$ cat config.mk
export PLATFORM = asap7
export DESIGN_NAME = summary_seq_emitter
export DESIGN_NICKNAME = d
export VERILOG_FILES = /design/src/rtl/summary_seq_emitter_pkg.sv /design/src/rtl/summary_seq_emitter_seq_fifo.sv /design/src/rtl/summary_seq_emitter.sv
export SDC_FILE = /design/constraint.sdc
export NUM_CORES = 1
export LEC_CHECK = 0
export ABC_CLOCK_PERIOD_IN_PS = 360
export BUFFER_PORTS_ARGS = -buffer_cell BUFx4_ASAP7_75t_R
export CORE_UTILIZATION = 55
export CORNER = TC
export CTS_CLUSTER_DIAMETER = 40
export DETAILED_ROUTE_END_ITERATION = 16
export PLACE_DENSITY = 0.78
export SLEW_MARGIN = 10
export SYNTH_ARGS = -nofsm -noshare
export SYNTH_HDL_FRONTEND = slang
export SYNTH_SLANG_ARGS = --single-unit
$ cat constraint.sdc
# times in ps, capacitances in fF
create_clock -name clk -period 360 [get_ports clk]
set_input_delay 54 -clock clk [delete_from_list [all_inputs] [get_ports clk]]
set_output_delay 54 -clock clk [all_outputs]
set_load 10 [all_outputs]
$ cat src/rtl/summary_seq_emitter_pkg.sv
// Shared widths and the sequence entry format carried from the summary pipeline to the sequence encoder.
// Pure declarations: no latency, no flow control.
package summary_seq_emitter_pkg;

  localparam int JOB_LEN_LOG2    = 12;
  localparam int JOB_LEN         = 1 << JOB_LEN_LOG2;
  localparam int SEQ_LL_BITS     = 16;
  localparam int SEQ_ML_BITS     = 16;
  localparam int SEQ_OFFSET_BITS = 16;
  localparam int SEQ_IDX_BITS    = 16;

  typedef struct packed {
    logic [SEQ_LL_BITS-1:0]     ll;
    logic [SEQ_ML_BITS-1:0]     ml;
    logic [SEQ_OFFSET_BITS-1:0] offset;
    logic                       delim;
    logic                       last;
    logic [SEQ_IDX_BITS-1:0]    idx;
  } seq_entry_t;

  // A summary carrying no literals, no match and no end-of-job produces no sequence.
  function automatic logic is_null_summary(input logic [SEQ_LL_BITS-1:0] ll,
                                           input logic [SEQ_ML_BITS-1:0] ml,
                                           input logic                   eoj);
    return (ll == '0) && (ml == '0) && !eoj;
  endfunction

endpackage

$ cat src/rtl/summary_seq_emitter_seq_fifo.sv
// Synchronous first-word-fall-through FIFO; read data is the head entry, valid whenever not empty.
// Zero-latency read; caller gates push/pop, overfull pushes and empty pops are ignored.
module summary_seq_emitter_seq_fifo #(
  parameter int WIDTH = 8,
  parameter int DEPTH = 8
) (
  input  logic                       clk,
  input  logic                       rst,
  input  logic                       push_i,
  input  logic [WIDTH-1:0]           push_dat_i,
  input  logic                       pop_i,
  output logic [WIDTH-1:0]           pop_dat_o,
  output logic                       full_o,
  output logic                       empty_o,
  output logic [$clog2(DEPTH):0]     count_o
);

  localparam int AW = $clog2(DEPTH);
  localparam int CW = AW + 1;
  localparam logic [CW-1:0] FULL_CNT = CW'(DEPTH);

  logic [WIDTH-1:0] mem_q [DEPTH];
  logic [AW-1:0]    wr_ptr_q, wr_ptr_d;
  logic [AW-1:0]    rd_ptr_q, rd_ptr_d;
  logic [CW-1:0]    count_q, count_d;
  logic             push_ok, pop_ok;

  assign empty_o   = (count_q == '0);
  assign full_o    = (count_q == FULL_CNT);
  assign count_o   = count_q;
  assign pop_dat_o = mem_q[rd_ptr_q];

  assign pop_ok  = pop_i && !empty_o;
  // When full, a same-cycle pop frees the slot the write pointer already aims at.
  assign push_ok = push_i && (!full_o || pop_ok);

  always_comb begin
    wr_ptr_d = wr_ptr_q;
    rd_ptr_d = rd_ptr_q;
    count_d  = count_q;
    if (push_ok) wr_ptr_d = wr_ptr_q + 1'b1;
    if (pop_ok)  rd_ptr_d = rd_ptr_q + 1'b1;
    if (push_ok && !pop_ok)      count_d = count_q + 1'b1;
    else if (pop_ok && !push_ok) count_d = count_q - 1'b1;
  end

  always_ff @(posedge clk) begin
    if (rst) begin
      wr_ptr_q <= '0;
      rd_ptr_q <= '0;
      count_q  <= '0;
    end else begin
      wr_ptr_q <= wr_ptr_d;
      rd_ptr_q <= rd_ptr_d;
      count_q  <= count_d;
    end
  end

  always_ff @(posedge clk) begin
    if (push_ok) mem_q[wr_ptr_q] <= push_dat_i;
  end

endmodule

$ cat src/rtl/summary_seq_emitter.sv
// Turns each summary_done into registered head feedback plus a queued sequence for the encoder.
// Head feedback 1 cycle after the strobe; FIFO is FWFT, upstream cannot stall so o_stall leads by INFLIGHT.
module summary_seq_emitter
  import summary_seq_emitter_pkg::*;
#(
  parameter int FIFO_DEPTH = 8,
  parameter int INFLIGHT   = 6
) (
  input  logic                       clk,
  input  logic                       rst,
  input  logic                       i_summary_done,
  input  logic [JOB_LEN_LOG2-1:0]    i_seq_head_ptr,
  input  logic [SEQ_LL_BITS-1:0]     i_summary_ll,
  input  logic [SEQ_ML_BITS-1:0]     i_summary_ml,
  input  logic [SEQ_OFFSET_BITS-1:0] i_summary_offset,
  input  logic                       i_summary_delim,
  input  logic                       i_summary_eoj,
  input  logic [SEQ_ML_BITS-1:0]     i_summary_overlap_len,
  input  logic                       i_move_to_next_job,
  input  logic [JOB_LEN_LOG2-1:0]    i_move_forward,
  output logic                       o_head_valid,
  output logic [JOB_LEN_LOG2-1:0]    o_next_head_ptr,
  output logic                       o_job_advance,
  output logic                       o_stall,
  output logic                       o_seq_valid,
  input  logic                       i_seq_ready,
  output logic [SEQ_LL_BITS-1:0]     o_seq_ll,
  output logic [SEQ_ML_BITS-1:0]     o_seq_ml,
  output logic [SEQ_OFFSET_BITS-1:0] o_seq_offset,
  output logic                       o_seq_last,
  output logic                       o_seq_delim,
  output logic [SEQ_IDX_BITS-1:0]    o_seq_idx,
  output logic                       o_overflow,
  output logic                       o_bad_overlap
);

  localparam int CW = $clog2(FIFO_DEPTH) + 1;
  localparam int EW = $bits(seq_entry_t);
  localparam logic [CW-1:0] STALL_AT = CW'(FIFO_DEPTH - INFLIGHT);

  seq_entry_t        push_ent;
  seq_entry_t        head_ent;
  logic [EW-1:0]     fifo_rd_dat;
  logic              fifo_full, fifo_empty;
  logic [CW-1:0]     fifo_count, count_d;
  logic              push_req, push_fire, pop_fire;

  logic [SEQ_IDX_BITS-1:0] idx_q, idx_d;
  logic                    head_vld_q, head_vld_d;
  logic [JOB_LEN_LOG2-1:0] head_ptr_q, head_ptr_d;
  logic                    job_adv_q, job_adv_d;
  logic                    stall_q, stall_d;
  logic                    overflow_q, overflow_d;
  logic                    bad_overlap_q, bad_overlap_d;

  // Job switching is signalled authoritatively by eoj; the scheduler's own flag is not needed here.
  logic unused_move_to_next_job;
  assign unused_move_to_next_job = i_move_to_next_job;

  always_comb begin
    push_ent        = '0;
    push_ent.ll     = i_summary_ll;
    push_ent.ml     = i_summary_ml;
    push_ent.offset = i_summary_offset;
    push_ent.delim  = i_summary_delim;
    push_ent.last   = i_summary_eoj;
    push_ent.idx    = idx_q;
  end

  assign push_req  = i_summary_done && !is_null_summary(i_summary_ll, i_summary_ml, i_summary_eoj);
  assign pop_fire  = i_seq_ready && !fifo_empty;
  assign push_fire = push_req && (!fifo_full || pop_fire);

  always_comb begin
    count_d = fifo_count;
    if (push_fire && !pop_fire)      count_d = fifo_count + 1'b1;
    else if (pop_fire && !push_fire) count_d = fifo_count - 1'b1;
  end

  summary_seq_emitter_seq_fifo #(
    .WIDTH (EW),
    .DEPTH (FIFO_DEPTH)
  ) u_seq_fifo (
    .clk        (clk),
    .rst        (rst),
    .push_i     (push_fire),
    .push_dat_i (push_ent),
    .pop_i      (pop_fire),
    .pop_dat_o  (fifo_rd_dat),
    .full_o     (fifo_full),
    .empty_o    (fifo_empty),
    .count_o    (fifo_count)
  );

  always_comb begin
    idx_d         = idx_q;
    head_vld_d    = i_summary_done;
    head_ptr_d    = '0;
    job_adv_d     = 1'b0;
    bad_overlap_d = bad_overlap_q;
    overflow_d    = overflow_q || (push_req && !push_fire);
    stall_d       = (count_d >= STALL_AT);

    // Only entries that actually land in the FIFO consume an index.
    if (push_fire) begin
      if (i_summary_eoj)          idx_d = '0;
      else if (idx_q != '1)       idx_d = idx_q + 1'b1;
    end

    if (i_summary_done) begin
      if (i_summary_eoj) begin
        job_adv_d = 1'b1;
        // JOB_LEN is a power of two, so any bit above the pointer width means overlap >= JOB_LEN.
        if (|i_summary_overlap_len[SEQ_ML_BITS-1:JOB_LEN_LOG2]) bad_overlap_d = 1'b1;
        else head_ptr_d = i_summary_overlap_len[JOB_LEN_LOG2-1:0];
      end else begin
        head_ptr_d = i_seq_head_ptr + i_move_forward;
      end
    end
  end

  always_ff @(posedge clk) begin
    if (rst) begin
      idx_q         <= '0;
      head_vld_q    <= 1'b0;
      head_ptr_q    <= '0;
      job_adv_q     <= 1'b0;
      stall_q       <= 1'b0;
      overflow_q    <= 1'b0;
      bad_overlap_q <= 1'b0;
    end else begin
      idx_q         <= idx_d;
      head_vld_q    <= head_vld_d;
      head_ptr_q    <= head_ptr_d;
      job_adv_q     <= job_adv_d;
      stall_q       <= stall_d;
      overflow_q    <= overflow_d;
      bad_overlap_q <= bad_overlap_d;
    end
  end

  // FIFO storage is not reset, so present zeros whenever there is no valid head.
  assign head_ent = fifo_empty ? '0 : seq_entry_t'(fifo_rd_dat);

  assign o_head_valid    = head_vld_q;
  assign o_next_head_ptr = head_ptr_q;
  assign o_job_advance   = job_adv_q;
  assign o_stall         = stall_q;
  assign o_overflow      = overflow_q;
  assign o_bad_overlap   = bad_overlap_q;
  assign o_seq_valid     = !fifo_empty;
  assign o_seq_ll        = head_ent.ll;
  assign o_seq_ml        = head_ent.ml;
  assign o_seq_offset    = head_ent.offset;
  assign o_seq_delim     = head_ent.delim;
  assign o_seq_last      = head_ent.last;
  assign o_seq_idx       = head_ent.idx;

endmodule
Word-level counts from Yosys, hierarchy flattened
Memory sizes are Yosys's and may differ from the RTL's. A register that Yosys moved wholly into a read port is not among the register bits.
Cells that the tools add are included.
- reduce and logical (&&, ||, !) cells: 32
- equality and inequality tests: 2
- magnitude comparators: 1
- mux-type cells: 14
- bitwise operators: 1
- add/subtract/negate cells: 6
- operators by type and width (cell ; number):
    2-to-1 mux 66 bit ; 1
    zero test 16 bit ; 2
    2-to-1 mux 16 bit ; 2
    2-to-1 mux 12 bit ; 2
    adder 16 x 1 -> 16 bit, second input constant ; 1
    2-to-1 mux 4 bit ; 4
    != test 16 bit, second input constant ; 1
    adder 12 bit ; 1
    logical AND 1 bit ; 12
    zero test 1 bit ; 8
    adder 3 x 1 -> 3 bit, second input constant ; 2
    2-to-1 mux 3 bit ; 2
    adder 4 x 1 -> 4 bit, second input constant ; 1
    == test 4 bit, second input constant ; 1
    >= comparator 4 x 2 -> 1 bit, second input constant ; 1
    zero test 4 bit ; 1
    nonzero test 2 bit ; 2
    OR reduction 4 bit ; 1
    subtractor 4 x 1 -> 4 bit, second input constant ; 1
    logical OR 1 bit ; 3
    2-to-1 mux 1 bit ; 3
    AND reduction 3 bit ; 1
    AND reduction 2 bit ; 1
    OR reduction 2 bit ; 1
    NOT 1 bit ; 1
- bits of input ports: 95
- memory bits (writable): 528
- bits in registers: 43
- memories kept: 1
- memory list (name ; words ; width ; rd ports ; clocked after Yosys merged registers in ; write ports ; line ; text):
    u_seq_fifo.mem_q ; 8 ; 66 ; 1 ; 1 ; 1 ; summary_seq_emitter_seq_fifo.sv:22 ; logic [WIDTH-1:0] mem_q [DEPTH];

Longest topological paths before layout
Gate-level depths: netlist of the first run.
- word-level depth: 11
- mapped depth: 12

Cells and area by module
Synthesis of the first run repeated with hierarchy kept, for this count alone.
- cell total of the unflattened synthesis: 3345
- area total of the unflattened synthesis: 416.157 um^2
- by module, submodules not included (module ; instances ; cells each ; area each (um^2)):
    summary_seq_emitter_seq_fifo ; 1 ; 3000 ; 377.039
    summary_seq_emitter ; 1 ; 345 ; 39.118

Worst setup path before layout of the first run
No wires, ideal clock.
- path kind: register -> register
- from: reg idx_q[0]
- to: reg idx_q[4]
- path buffers: 2
- clock period less this slack: 399.1 ps
- stages on the path, launching flop included: 10
- data required time: 338.5 ps
- setup slack: -39.1 ps
- library setup time: 21.5 ps
- arrival: 377.6 ps
- cells stage by stage: DFFHQNx1 BUFx6f OR4x1 OR5x1 OR5x1 OR3x1 AND2x4 BUFx12f AO21x1 AOI21x1
- longest elaborated chain between the ends: 3
- elaborated cells between the ends (all ways): 6
- classes of those cells: add/sub: 1; eq/ne: 1; mux: 2; reduce/logical: 2
- ends and longest elaborated chain (item ; line ; text):
    start: declaration ; summary_seq_emitter.sv:48 ; logic [SEQ_IDX_BITS-1:0] idx_q, idx_d;
    start signal: assignment ; summary_seq_emitter.sv:132 ; idx_q <= idx_d;
    adder 16 x 1 -> 16 bit / != test 16 bit (equally long branches) ; summary_seq_emitter.sv:107 ; else if (idx_q != '1) idx_d = idx_q + 1'b1;
    2-to-1 mux 16 bit / nonzero test 2 bit (equally long branches) ; -- ;
    2-to-1 mux 16 bit / AND reduction 2 bit (equally long branches) ; -- ;
Several ways; a longest one is shown, not always the timed one. The select of a mux whose other input is x is not followed.
A chain may end at the register's enable or synchronous reset.

==> results of run 1 <==
==> repair_timing <==
action,4_1_cts,5_1_grt
setup buffers,7,8
setup endpoints to repair,67,102
gates resized for setup,97,149
hold endpoints to repair,119,23
hold buffers,39,11
pin swaps,2,42
gates cloned,3,8
==> routing by layer <==
layer,vias to the layer above,routed length [microns],track usage (%)
M5,0,174,1.801
M3,1838,4378,25.56
M7,-,0,0
M1,10880,-,-
M2,15510,3227,30.28
M4,169,1130,2.456
M6,0,0,0
==> worst max-delay path by stage <==
stage,cells after the start,from,to
global route,8,flip-flop,o_seq_ll[15]
finish,8,flip-flop,o_seq_ll[15]
CTS,7,flip-flop,o_seq_ml[3]
detailed placement,11,i_summary_ll[2],u_seq_fifo.mem_q[3][38]
global placement,11,i_summary_ll[2],u_seq_fifo.mem_q[7][62]
floorplan,9,idx_q[2],idx_q[9]
==> layout by cell type (no fill, tap or decap), types with 3 or more instances in the layout <==
cell / n
BUFx10: 12
NAND2x1: 287
AND2x2: 86
AO32x1: 6
AO21x1: 496
AND3x2: 8
BUFx12f: 25
BUFx3: 120
AO21x2: 30
BUFx2: 56
INVx3: 4
AO22x1: 4
OA211x2: 270
BUFx16f: 33
OR2x2: 9
OR4x1: 12
AND2x4: 149
XOR2x2: 3
BUFx4: 112
DFFHQNx1: 571
XNOR2x2: 22
INVx1: 310
OA21x2: 136
BUFx6f: 127
BUFx4f: 12
AO221x1: 3
BUFx8: 4
NOR2x1: 238
OR5x1: 6
OAI21x1: 6
OR3x1: 105
AOI21x1: 22
NOR2x2: 20
AND3x1: 33
NAND2x2: 60
==> state kept, by name, summed over array words and instances, names as in the netlist, named ones only <==
name                 count
o_stall                  1
o_job_advance            1
u_seq_fifo.count_o       4
o_bad_overlap            1
idx_q                   16
u_seq_fifo.mem_q       528
o_head_valid             1
o_overflow               1
o_next_head_ptr         12
u_seq_fifo.wr_ptr_q      3
u_seq_fifo.rd_ptr_q      3
==> logic make-up (layout without fill, tap and decap cells) <==
kind of cell	Yosys count	count (layout)	share of synthesized area, %
adders and majority gates	4	4	0.1700
buffers and inverters	565	822	8.833
and+or+nand+nor	1018	1018	22.77
AOI/OAI and AO/OA	978	978	24.78
xor gates and xnor gates	25	25	1.016
DFF	574	574	42.43
==> through the flow <==
step / total power (W) / utilization, %
global placement: 0.005609 / 61.30
floorplan: 0.005136 / -
finish: 0.007214 / 65.31
global route: 0.007386 / 65.31
CTS: 0.007049 / 64.25
detailed placement: 0.005648 / 61.30
==> report_power, final <==
part	switching [W]	internal [W]
Sequential	0.000295	0.00263
Clock	0.000660	0.000696
Combinational	0.00144	0.00149
Total	0.00240	0.00482
==> critical path, cell delays in order (launching register included) <==
cell and delay, ps:
DFFHQNx3 74, BUFx12f 28, BUFx3 28, BUFx3 21, NAND2x1 7, OA211x2 36
OR3x1 30, OA211x2 40, BUFx6f 26
==> layout make-up <==
class	count	area (sq um)	area share, %
inverters	313	13.82	2.992
repair buffers	453	55.05	11.92
clock inverters	6	0.7582	0.1641
well taps	246	7.173	1.553
clock buffers	50	12.04	2.607
multi-input cells	2025	205.6	44.51
flip-flops and latches	574	167.5	36.25
==> results by group, run 1 <==
Run status
  – Status: finished, violations left
  – Failing checks: setup timing

Min path
  – HP Class: primary input to flip-flop
  – Hold endpoint: u_seq_fifo.mem_q[1][17]
  – Hold Startpoint: i_summary_delim
  – Hold path depth: 3

STA
  – Worst setup margin: -90.75 ps
  – Final worst path period share: 125.2%
  – RSZ-0062 raised after global routing: true
  – Min Tclk post-route: 450.8 ps
  – Fmax: 2219 MHz
  – Final setup vio count: 71
  – Final hold slack: 4.129 ps
  – Actual slew at the worst max-slew pin: 108.3 ps
  – Slew Viols, Final: 0
  – Setup_tns: -5347 ps
  – Max-slew headroom: 66.16%
  – Layout Skew: 11.47 ps
  – Fin. Hold Viols: 0

Cells and area
  – P&R area growth vs syn: 17.09%
  – Post-route cell area: 461.9 sq um
  – Nets: 3494
  – # fillers: between 3k and 4k
  – Share of cells above drive strength 1: 38.44%
  – ANT cells: 0
  – Non-filler cells, final: 3667

Critical path
  – Critical path class: flip-flop to output port
  – CP Capture Type: output port
  – R2R setup slack: -0.9 ps
  – RR Startpoint: u_seq_fifo.count_o[0]
  – Reg2reg path depth: 10
  – Worst R2R End: u_seq_fifo.mem_q[7][4]
  – Critical Path RT: about 310 ps
  – Crit path max fanout: 10
  – Worst EP arrival: 397 ps
  – Crit start category: flip-flop

Place
  – RD Place Congestion: 0.5729
  – Hpwl dp: 5793 microns
  – Input/output buffers: 177
  – Area after DPL: 433.6 sq um
  – Pre-CTS WS: -73.72 ps
  – Placed insts: 3535

Job
  – Max_cap viols: 0

Pwr
  – Power density over the cells: 15620 nW/um^2
  – Leakage power: 485.7 nW
  – Worst IR drop on VDD: 9.206 mV

Route
  – Final WL: 8910 microns
  – DR vias: 28.40k
  – Initial drt markers: 747
  – Via/cell ratio: approximately 7.7
  – DRT antenna net count: 0
  – Iteration count of the initial detailed-routing pass: 4
  – WL per Instance: about 2.4 microns
  – # DRC: 0

Clock tree
  – Bufs on Longest Clock Path: 3
  – Clock latency on the worst-skew pair: 104 ps
  – H-tree depth: 1
  – Worst-path clk slew: 20 ps
  – Clock Sinks: between 500 and 600
  – TritonCTS Buffers: 30
  – Root Buffer: BUFx8
  – CTS tree: built

GRT
  – Vias in the first global route: 25.77k
  – All-layer global routing usage: 12.37%
  – First-pass GRT wire length: 13520 microns
  – Largest net degree at the start of global routing: 54
  – Grt ovf: 0

Yosys
  – Synthesized area: 394.5 sq um
  – Post-synth cell types: 38
  – Synth cell count leaders: 574 x DFFHQNx1, 496 x AO21x1, 345 x NAND2x1
  – Synthesized Nets: 3261
  – Most common cell in the netlist: DFFHQNx1
  – Main area contributors after synthesis: DFFHQNx1 42%, AO21x1 11%, OA211x2 8.0%, NAND2x1 7.7%, NOR2x1 5.7%
  – Syn. warnings: 1
  – Async SR Flop Fraction: 0%
  – Synth Instances: ~3.2k
  – Mapped Avg Cell Area: 0.1247 sq um
  – Synthesis-stage register bit count: 574
  – Share of the synthesized area in the top cell type: 42.43%
  – Most used flip-flop cell after synthesis: DFFHQNx1
  – Synth area leader: DFFHQNx1
  – Register area share after synthesis: 42.43%

Floorplan
  – Die Span Y: 28.78 microns
  – Chip width: 28.78 microns
  – IO Count: ~180
  – Num rows: 98
  – Core area: between 700 and 800 sq um
  – DIE AREA: roughly 830 sq um
  – Initial core utilization: about 56%
No activity file was read; power rests on OpenSTA's default activity.
==> run 2: changes to the inputs <==
SKIP_CTS_REPAIR_TIMING = 1   (was not set)
==> results by group, run 2 (synthesized netlist as in run 1, its figures left out) <==
Run status
  – Status: finished, violations left
  – Failing checks: setup timing

GRT
  – Global route hottest layer: M2
  – M4 Use GR: 2.563% (+0.11 points)
  – Global-route M3 utilization: 25.06% (-0.50 points)
  – Grt ovf: 0 (unchanged)
  – Vias in the first global route: 25.49k (-1.1%)
  – First-pass GRT wire length: 13320 microns (-1.5%)
  – All-layer global routing usage: 12.18% (-0.19 points)
  – M2 Use GR: 29.85% (-0.43 points)
  – Largest net degree at the start of global routing: 75 (+39%)

Route
  – DR vias: 28.53k (+0.46%)
  – WL per Instance: 2.476 microns (+1.9%)
  – Initial drt markers: 700 (-6.3%)
  – DRT antenna net count: 0 (unchanged)
  – Final WL: 9130 microns (+2.5%)
  – Via/cell ratio: 7.738 (about the same)
  – Iteration count of the initial detailed-routing pass: 4 (unchanged)
  – # DRC: 0 (unchanged)

Floorplan
  – Initial core utilization: 55.78% (unchanged)
  – DIE AREA: 828.4 sq um (unchanged)
  – IO Count: 179 (unchanged)
  – Core area: 707.3 sq um (unchanged)
  – Chip width: 28.78 microns (unchanged)
  – Die Span Y: 28.78 microns (unchanged)
  – Num rows: 98 (unchanged)

Place
  – Input/output buffers: 177 (unchanged)
  – RD Place Congestion: 0.5729 (unchanged)
  – Pre-CTS WS: -73.72 ps (unchanged)
  – Hpwl dp: 5793 microns (unchanged)
  – Placed insts: 3535 (unchanged)

Cells and area
  – ANT cells: 0 (unchanged)
  – Highest-count cells in the layout ignoring fill and taps: 571 x DFFHQNx1, 496 x AO21x1, 310 x INVx1
  – Area occupied by multi-input gates: 204.9 sq um (-0.37%)
  – # fillers: 3357 (-0.42%)
  – Share of cells above drive strength 1: 38.30% (-0.14 points)
  – Number of flip-flops under the largest register name: 528 (unchanged)
  – Most flops, register: u_seq_fifo.mem_q
  – P&R area growth vs syn: 17.37%
  – Commonest non-fill, non-tap cell in the layout: DFFHQNx1
  – Non-filler cells, final: 3687 (+0.55%)
  – Nets: 3514 (+0.57%)
  – Register area: 167.5 sq um (unchanged)

Pwr
  – Power Total: 0.007233 W (+0.26%)
  – Worst IR drop on VDD: 9.275 mV (+0.76%)
  – Leakage power: 488.0 nW (+0.48%)
  – Power density over the cells: 15620 nW/um^2 (about the same)

STA
  – RSZ-0062 raised after global routing: true
  – Actual slew at the worst max-slew pin: 109.0 ps (+0.6580 ps)
  – Fin. Hold Viols: 0 (unchanged)
  – Slew Viols, Final: 0 (unchanged)
  – Fmax: 2194 MHz (-1.1%)
  – Max-slew headroom: 65.95% (-0.21 points)
  – Min Tclk post-route: 455.8 ps (+5.015 ps)
  – Worst setup margin: -95.77 ps (-5.015 ps)
  – Final hold slack: 4.338 ps (+0.2097 ps)
  – Layout Skew: 11.09 ps (-0.3803 ps)
  – Final setup vio count: 66 (-7.0%)
  – Final worst path period share: 126.6% (+1.4 points)
  – Setup_tns: -5499 ps (-152.7 ps)

Clock tree
  – CTS tree: built
  – Root Buffer: BUFx8
  – Clock latency on the worst-skew pair: 105 ps (about the same)
  – H-tree depth: 1 (unchanged)
  – Clock Sinks: 574 (unchanged)
  – TritonCTS Buffers: 30 (unchanged)
  – Bufs on Longest Clock Path: 3 (unchanged)
  – Worst-path clk slew: 20 ps (about the same)

Critical path
  – Crit start category: flip-flop
  – Crit path max fanout: 8 (-2)
  – Worst-path cell chain: BUFx6f > BUFx12f > BUFx12f > BUFx12f > NAND2x1 > OA211x2 > AO21x1 > OA211x2 > BUFx6f
  – RR Startpoint: u_seq_fifo.count_o[0]
  – Most frequent CP cell: BUFx12f
  – Worst R2R End: idx_q[2]
  – R2R setup slack: 8 ps (+9 ps)
  – Reg2reg path depth: 10 (unchanged)
  – Critical Path RT: 306 ps (about the same)
  – Max incr delay on CP: 74 ps (about the same)
  – Crit-path slowest cell: DFFHQNx3
  – Worst EP arrival: 402 ps (+5 ps)
  – CP Capture Type: output port
  – Critical path class: flip-flop to output port

Min path
  – Hold Startpoint: i_summary_delim
  – Hold endpoint: u_seq_fifo.mem_q[1][17]
  – HP Class: primary input to flip-flop
  – Hold path depth: 3 (unchanged)

Job
  – Max_cap viols: 0 (unchanged)
-- run 2: cell count changes in the layout (fill, tap and decap cells not counted), sizes merged --
cell	before	now
INV	318	319
BUF	503	521
NAND2	347	348
-- run 2: critical path: cells and delay by family, from the launching register on --
family	cells	cell delay, ps
buf+inv	5	114
compound gates	3	95
flops	1	74
simple gates	1	8
-- run 2: cell type report --
| class | count | share of cell area, % |
|---|---|---|
| clock buffers | 50 | 2.601 |
| clock inverters | 6 | 0.1637 |
| inverters | 313 | 2.985 |
| multi-input cells | 2026 | 44.25 |
| flip-flops and latches | 574 | 36.17 |
| well taps | 246 | 1.549 |
| repair buffers | 471 | 12.27 |
| repair inverters | 1 | 0.02519 |
-- run 2: how the worst max path moves through the flow --
stage	startpoint	to	slack [ps]	depth (start not counted)
after floorplan	idx_q[2]	idx_q[9]	-33	9
after global placement	i_summary_ll[2]	u_seq_fifo.mem_q[7][62]	-67	11
after detailed placement	i_summary_ll[2]	u_seq_fifo.mem_q[3][38]	-74	11
after CTS	flip-flop	o_seq_last	-116	5
after global routing	flip-flop	o_seq_ll[2]	-108	9
final	flip-flop	o_seq_ll[2]	-96	9
-- run 2: per-stage QoR --
| step | cell area, sq um | util, % |
|---|---|---|
| global placement | 433.6 | 61.30 |
| CTS | 446.4 | 63.11 |
| floorplan | 412.4 | - |
| global route | 463.0 | 65.46 |
| finish | 463.0 | 65.46 |
| detailed placement | 433.6 | 61.30 |
-- run 2: report_power, final --
| part | total (W) | switching (W) | internal [W] |
|---|---|---|---|
| clock | 0.00136 | 0.000661 | 0.000696 |
| combinational | 0.00295 | 0.00145 | 0.00150 |
| sequential | 0.00293 | 0.000291 | 0.00263 |
| total | 0.00723 | 0.00240 | 0.00483 |
-- run 2: per-layer routing --
| layer | vias to the layer above | wire [microns] |
|---|---|---|
| M1 | 10920 | - |
| M2 | 15660 | 3287 |
| M3 | 1795 | 4500 |
| M4 | 157 | 1169 |
| M5 | 0 | 172 |
| M6 | 0 | 0 |
| M7 | - | 0 |
==> run 3: changes to the inputs <==
ABC_AREA = 1   (was not set)
SLEW_MARGIN = 5   (was 10)
TNS_END_PERCENT = 100   (was not set)
==> results by group, run 3 <==
Run status
  – Status: finished, violations left
  – Failing checks: setup timing

GRT
  – All-layer global routing usage: 11.89% (-0.29 points)
  – First-pass GRT wire length: 13480 microns (+1.1%)
  – Largest net degree at the start of global routing: 73 (-2.7%)
  – Grt ovf: 0 (unchanged)
  – Vias in the first global route: 26.12k (+2.5%)

Pwr
  – Power Total: 0.006570 W (-9.2%)
  – Power density over the cells: 14590 nW/um^2 (-6.6%)
  – Leakage power: 433.1 nW (-11%)
  – Worst IR drop on VDD: 8.548 mV (-7.8%)

Critical path
  – CP endpoint: o_seq_offset[1]
  – Crit-path slowest cell: DFFHQNx3
  – Most frequent CP cell: AO21x1
  – Reg2reg path depth: 10 (unchanged)
  – Max incr delay on CP: 81 ps (+7 ps)
  – Worst Path Buf+Inv: 3 (-2)
  – Crit start category: flip-flop
  – Worst EP arrival: 385 ps (-17 ps)
  – Worst R2R End: u_seq_fifo.mem_q[5][65]
  – Worst-path cell chain: BUFx4f > BUFx6f > AO21x1 > AO21x1 > AO21x1 > AOI21x1 > BUFx4
  – Critical Path RT: 306 ps (about the same)
  – Delay-heaviest family, CP: buffers and inverters
  – Crit path max fanout: 27 (+19)
  – Stages on the worst setup path: 7 (-2)
  – CP Capture Type: output port
  – RR Startpoint: u_seq_fifo.count_o[0]
  – R2R setup slack: -0.7 ps (-8 ps)
  – Critical path class: flip-flop to output port

Route
  – DR vias: 28.39k (-0.51%)
  – Final WL: 8869 microns (-2.9%)
  – WL per Instance: 2.502 microns (+1.0%)
  – Initial drt markers: 604 (-14%)
  – Iteration count of the initial detailed-routing pass: 4 (unchanged)
  – # DRC: 0 (unchanged)
  – DRT antenna net count: 0 (unchanged)
  – Via/cell ratio: 8.007 (+3.5%)

Floorplan
  – Initial core utilization: 55.87% (+0.090 points)
  – Die Span Y: 29.08 microns (+1.0%)
  – IO Count: 179 (unchanged)
  – Chip width: 29.08 microns (+1.0%)
  – Num rows: 99 (+1.0%)
  – DIE AREA: 845.4 sq um (+2.0%)
  – Core area: 721.7 sq um (+2.0%)

Yosys
  – Register area share after synthesis: 41.51% (-0.92 points)
  – Synthesized Nets: 3199 (-1.9%)
  – Post-synth cell types: 30 (-21%)
  – Main area contributors after synthesis: DFFHQNx1 42%, AO21x1 19%, OAI21x1 10%, NOR2x1 5.6%, NAND2x1 5.0%
  – Synth area leader: DFFHQNx1
  – Most used flip-flop cell after synthesis: DFFHQNx1
  – Synth cell count leaders: 879 x AO21x1, 574 x DFFHQNx1, 347 x OAI21x1
  – Share of the synthesized area in the top cell type: 41.51% (-0.92 points)
  – Synth Instances: 3102 (-2.0%)
  – Most common cell in the netlist: AO21x1
  – Async SR Flop Fraction: 0% (unchanged)
  – Mapped Avg Cell Area: 0.1300 sq um (+4.2%)
  – Synthesis-stage register bit count: 574 (unchanged)
  – Syn. warnings: 1 (unchanged)
  – Synthesized area: 403.2 sq um (+2.2%)

Cells and area
  – Number of flip-flops under the largest register name: 528 (unchanged)
  – Most flops, register: u_seq_fifo.mem_q
  – Commonest non-fill, non-tap cell in the layout: AO21x1
  – Nets: 3372 (-4.0%)
  – Share of cells above drive strength 1: 18.50% (-20 points)
  – Highest-count cells in the layout ignoring fill and taps: 877 x AO21x1, 571 x DFFHQNx1, 347 x OAI21x1
  – Non-filler cells, final: 3545 (-3.9%)
  – # fillers: 3417 (+1.8%)
  – P&R area growth vs syn: 11.70%
  – ANT cells: 0 (unchanged)

STA
  – Final worst path period share: 122.0% (-4.7 points)
  – Worst setup margin: -79.02 ps (+16.75 ps)
  – Min Tclk post-route: 439.0 ps (-16.75 ps)
  – Final setup vio count: 68 (+3.0%)
  – Max-slew headroom: 48.47% (-17 points)
  – Fmax: 2278 MHz (+3.8%)
  – Slew Viols, Final: 0 (unchanged)
  – Layout Skew: 11.67 ps (+0.5802 ps)
  – Actual slew at the worst max-slew pin: 164.9 ps (+55.95 ps)
  – RSZ-0062 raised after global routing: true
  – Fin. Hold Viols: 0 (unchanged)

Job
  – Max_cap viols: 0 (unchanged)

Place
  – Input/output buffers: 177 (unchanged)
  – Hpwl dp: 5668 microns (-2.2%)
  – RD Place Congestion: 0.5640 (-1.6%)
  – Placed insts: 3404 (-3.7%)
  – Pre-CTS WS: -13.01 ps (+60.71 ps)

Clock tree
  – CTS tree: built
  – TritonCTS Buffers: 31 (+3.3%)
  – Clock latency on the worst-skew pair: 104 ps (about the same)
  – Root Buffer: BUFx8
  – Worst-path clk slew: 18 ps (about the same)
  – Bufs on Longest Clock Path: 3 (unchanged)
  – H-tree depth: 1 (unchanged)
  – Clock Sinks: 574 (unchanged)

Min path
  – HP Class: primary input to flip-flop
[run 3: changes by cell type in the layout (fill, tap and decap cells not counted), moves of 129 or more]
cell	delta
AO21x1	+381
OAI21x1	+341
OA211x2	-270
INVx1	-190
AND2x4	-149
OA21x2	-129
[run 3: how the worst min path moves through the flow]
stage                             startpoint                      end  slack, ps  depth (start not counted)
finish                   i_summary_offset[7]  u_seq_fifo.mem_q[2][25]          4                          3
global route                i_summary_ll[12]  u_seq_fifo.mem_q[3][62]        0.4                          3
CTS                 i_summary_overlap_len[6]       o_next_head_ptr[6]        -28                          3
detailed placement   u_seq_fifo.mem_q[7][62]  u_seq_fifo.mem_q[7][62]         51                          1
global placement     u_seq_fifo.mem_q[7][61]  u_seq_fifo.mem_q[7][61]         50                          1
floorplan            u_seq_fifo.mem_q[7][61]  u_seq_fifo.mem_q[7][61]         49                          1
[run 3: area by class of cell]
type                            instances  area (sq um)  share of cell area, %
Multi-Input combinational cell       2092         203.3                  45.13
Clock buffer                           49         12.70                  2.820
Sequential cell                       574         167.5                  37.18
Inverter                              126         5.905                  1.311
Tap cell                              248         7.232                  1.606
Timing Repair Buffer                  449         52.94                  11.75
Clock inverter                          6        0.8019                 0.1780
Timing Repair inverter                  1       0.08748                0.01942
[run 3: routing by layer]
layer / global-route usage (%) / wire length [microns] / vias up
M2: 28.44 / 3160 / 15510
M6: 0 / 0 / 0
M7: 0 / 0 / -
M1: - / - / 10890
M4: 2.096 / 1045 / 158
M5: 1.572 / 145 / 0
M3: 25.40 / 4518 / 1824
[run 3: through the flow]
stage	hold slack, ps	util, %	TNS (ps)	area, sq um
after floorplan	49.20	-	0	403.2
after global placement	50.26	58.84	-28.03	424.7
after detailed placement	50.87	58.84	-114.9	424.7
after CTS	-27.79	60.71	-5943	438.2
after global routing	0.3983	62.41	-5813	450.4
final	4.186	62.41	-4827	450.4
[run 3: cell families (layout without fill, tap and decap cells)]
family / after synthesis / count (layout) / share of synthesized area [%]
flops: 574 / 574 / 41.51
buf+inv: 436 / 631 / 8.096
fa+ha+maj: 2 / 2 / 0.1012
compound gates: 1346 / 1346 / 32.59
simple gates: 732 / 732 / 17.22
xor+xnor: 12 / 12 / 0.4773
[run 3: report_power, final]
| part | switching [W] | total [W] | leakage [nW] | internal (W) |
|---|---|---|---|---|
| logic | 0.00123 | 0.00231 | 284 | 0.00107 |
| clock network | 0.000660 | 0.00141 | 20.4 | 0.000746 |
| registers | 0.000288 | 0.00286 | 129 | 0.00257 |
| total | 0.00218 | 0.00657 | 433 | 0.00439 |
[run 3: tightest hold or removal path, stage by stage]
cell	delay, ps
BUFx2	15
BUFx4	29
AO21x1	23
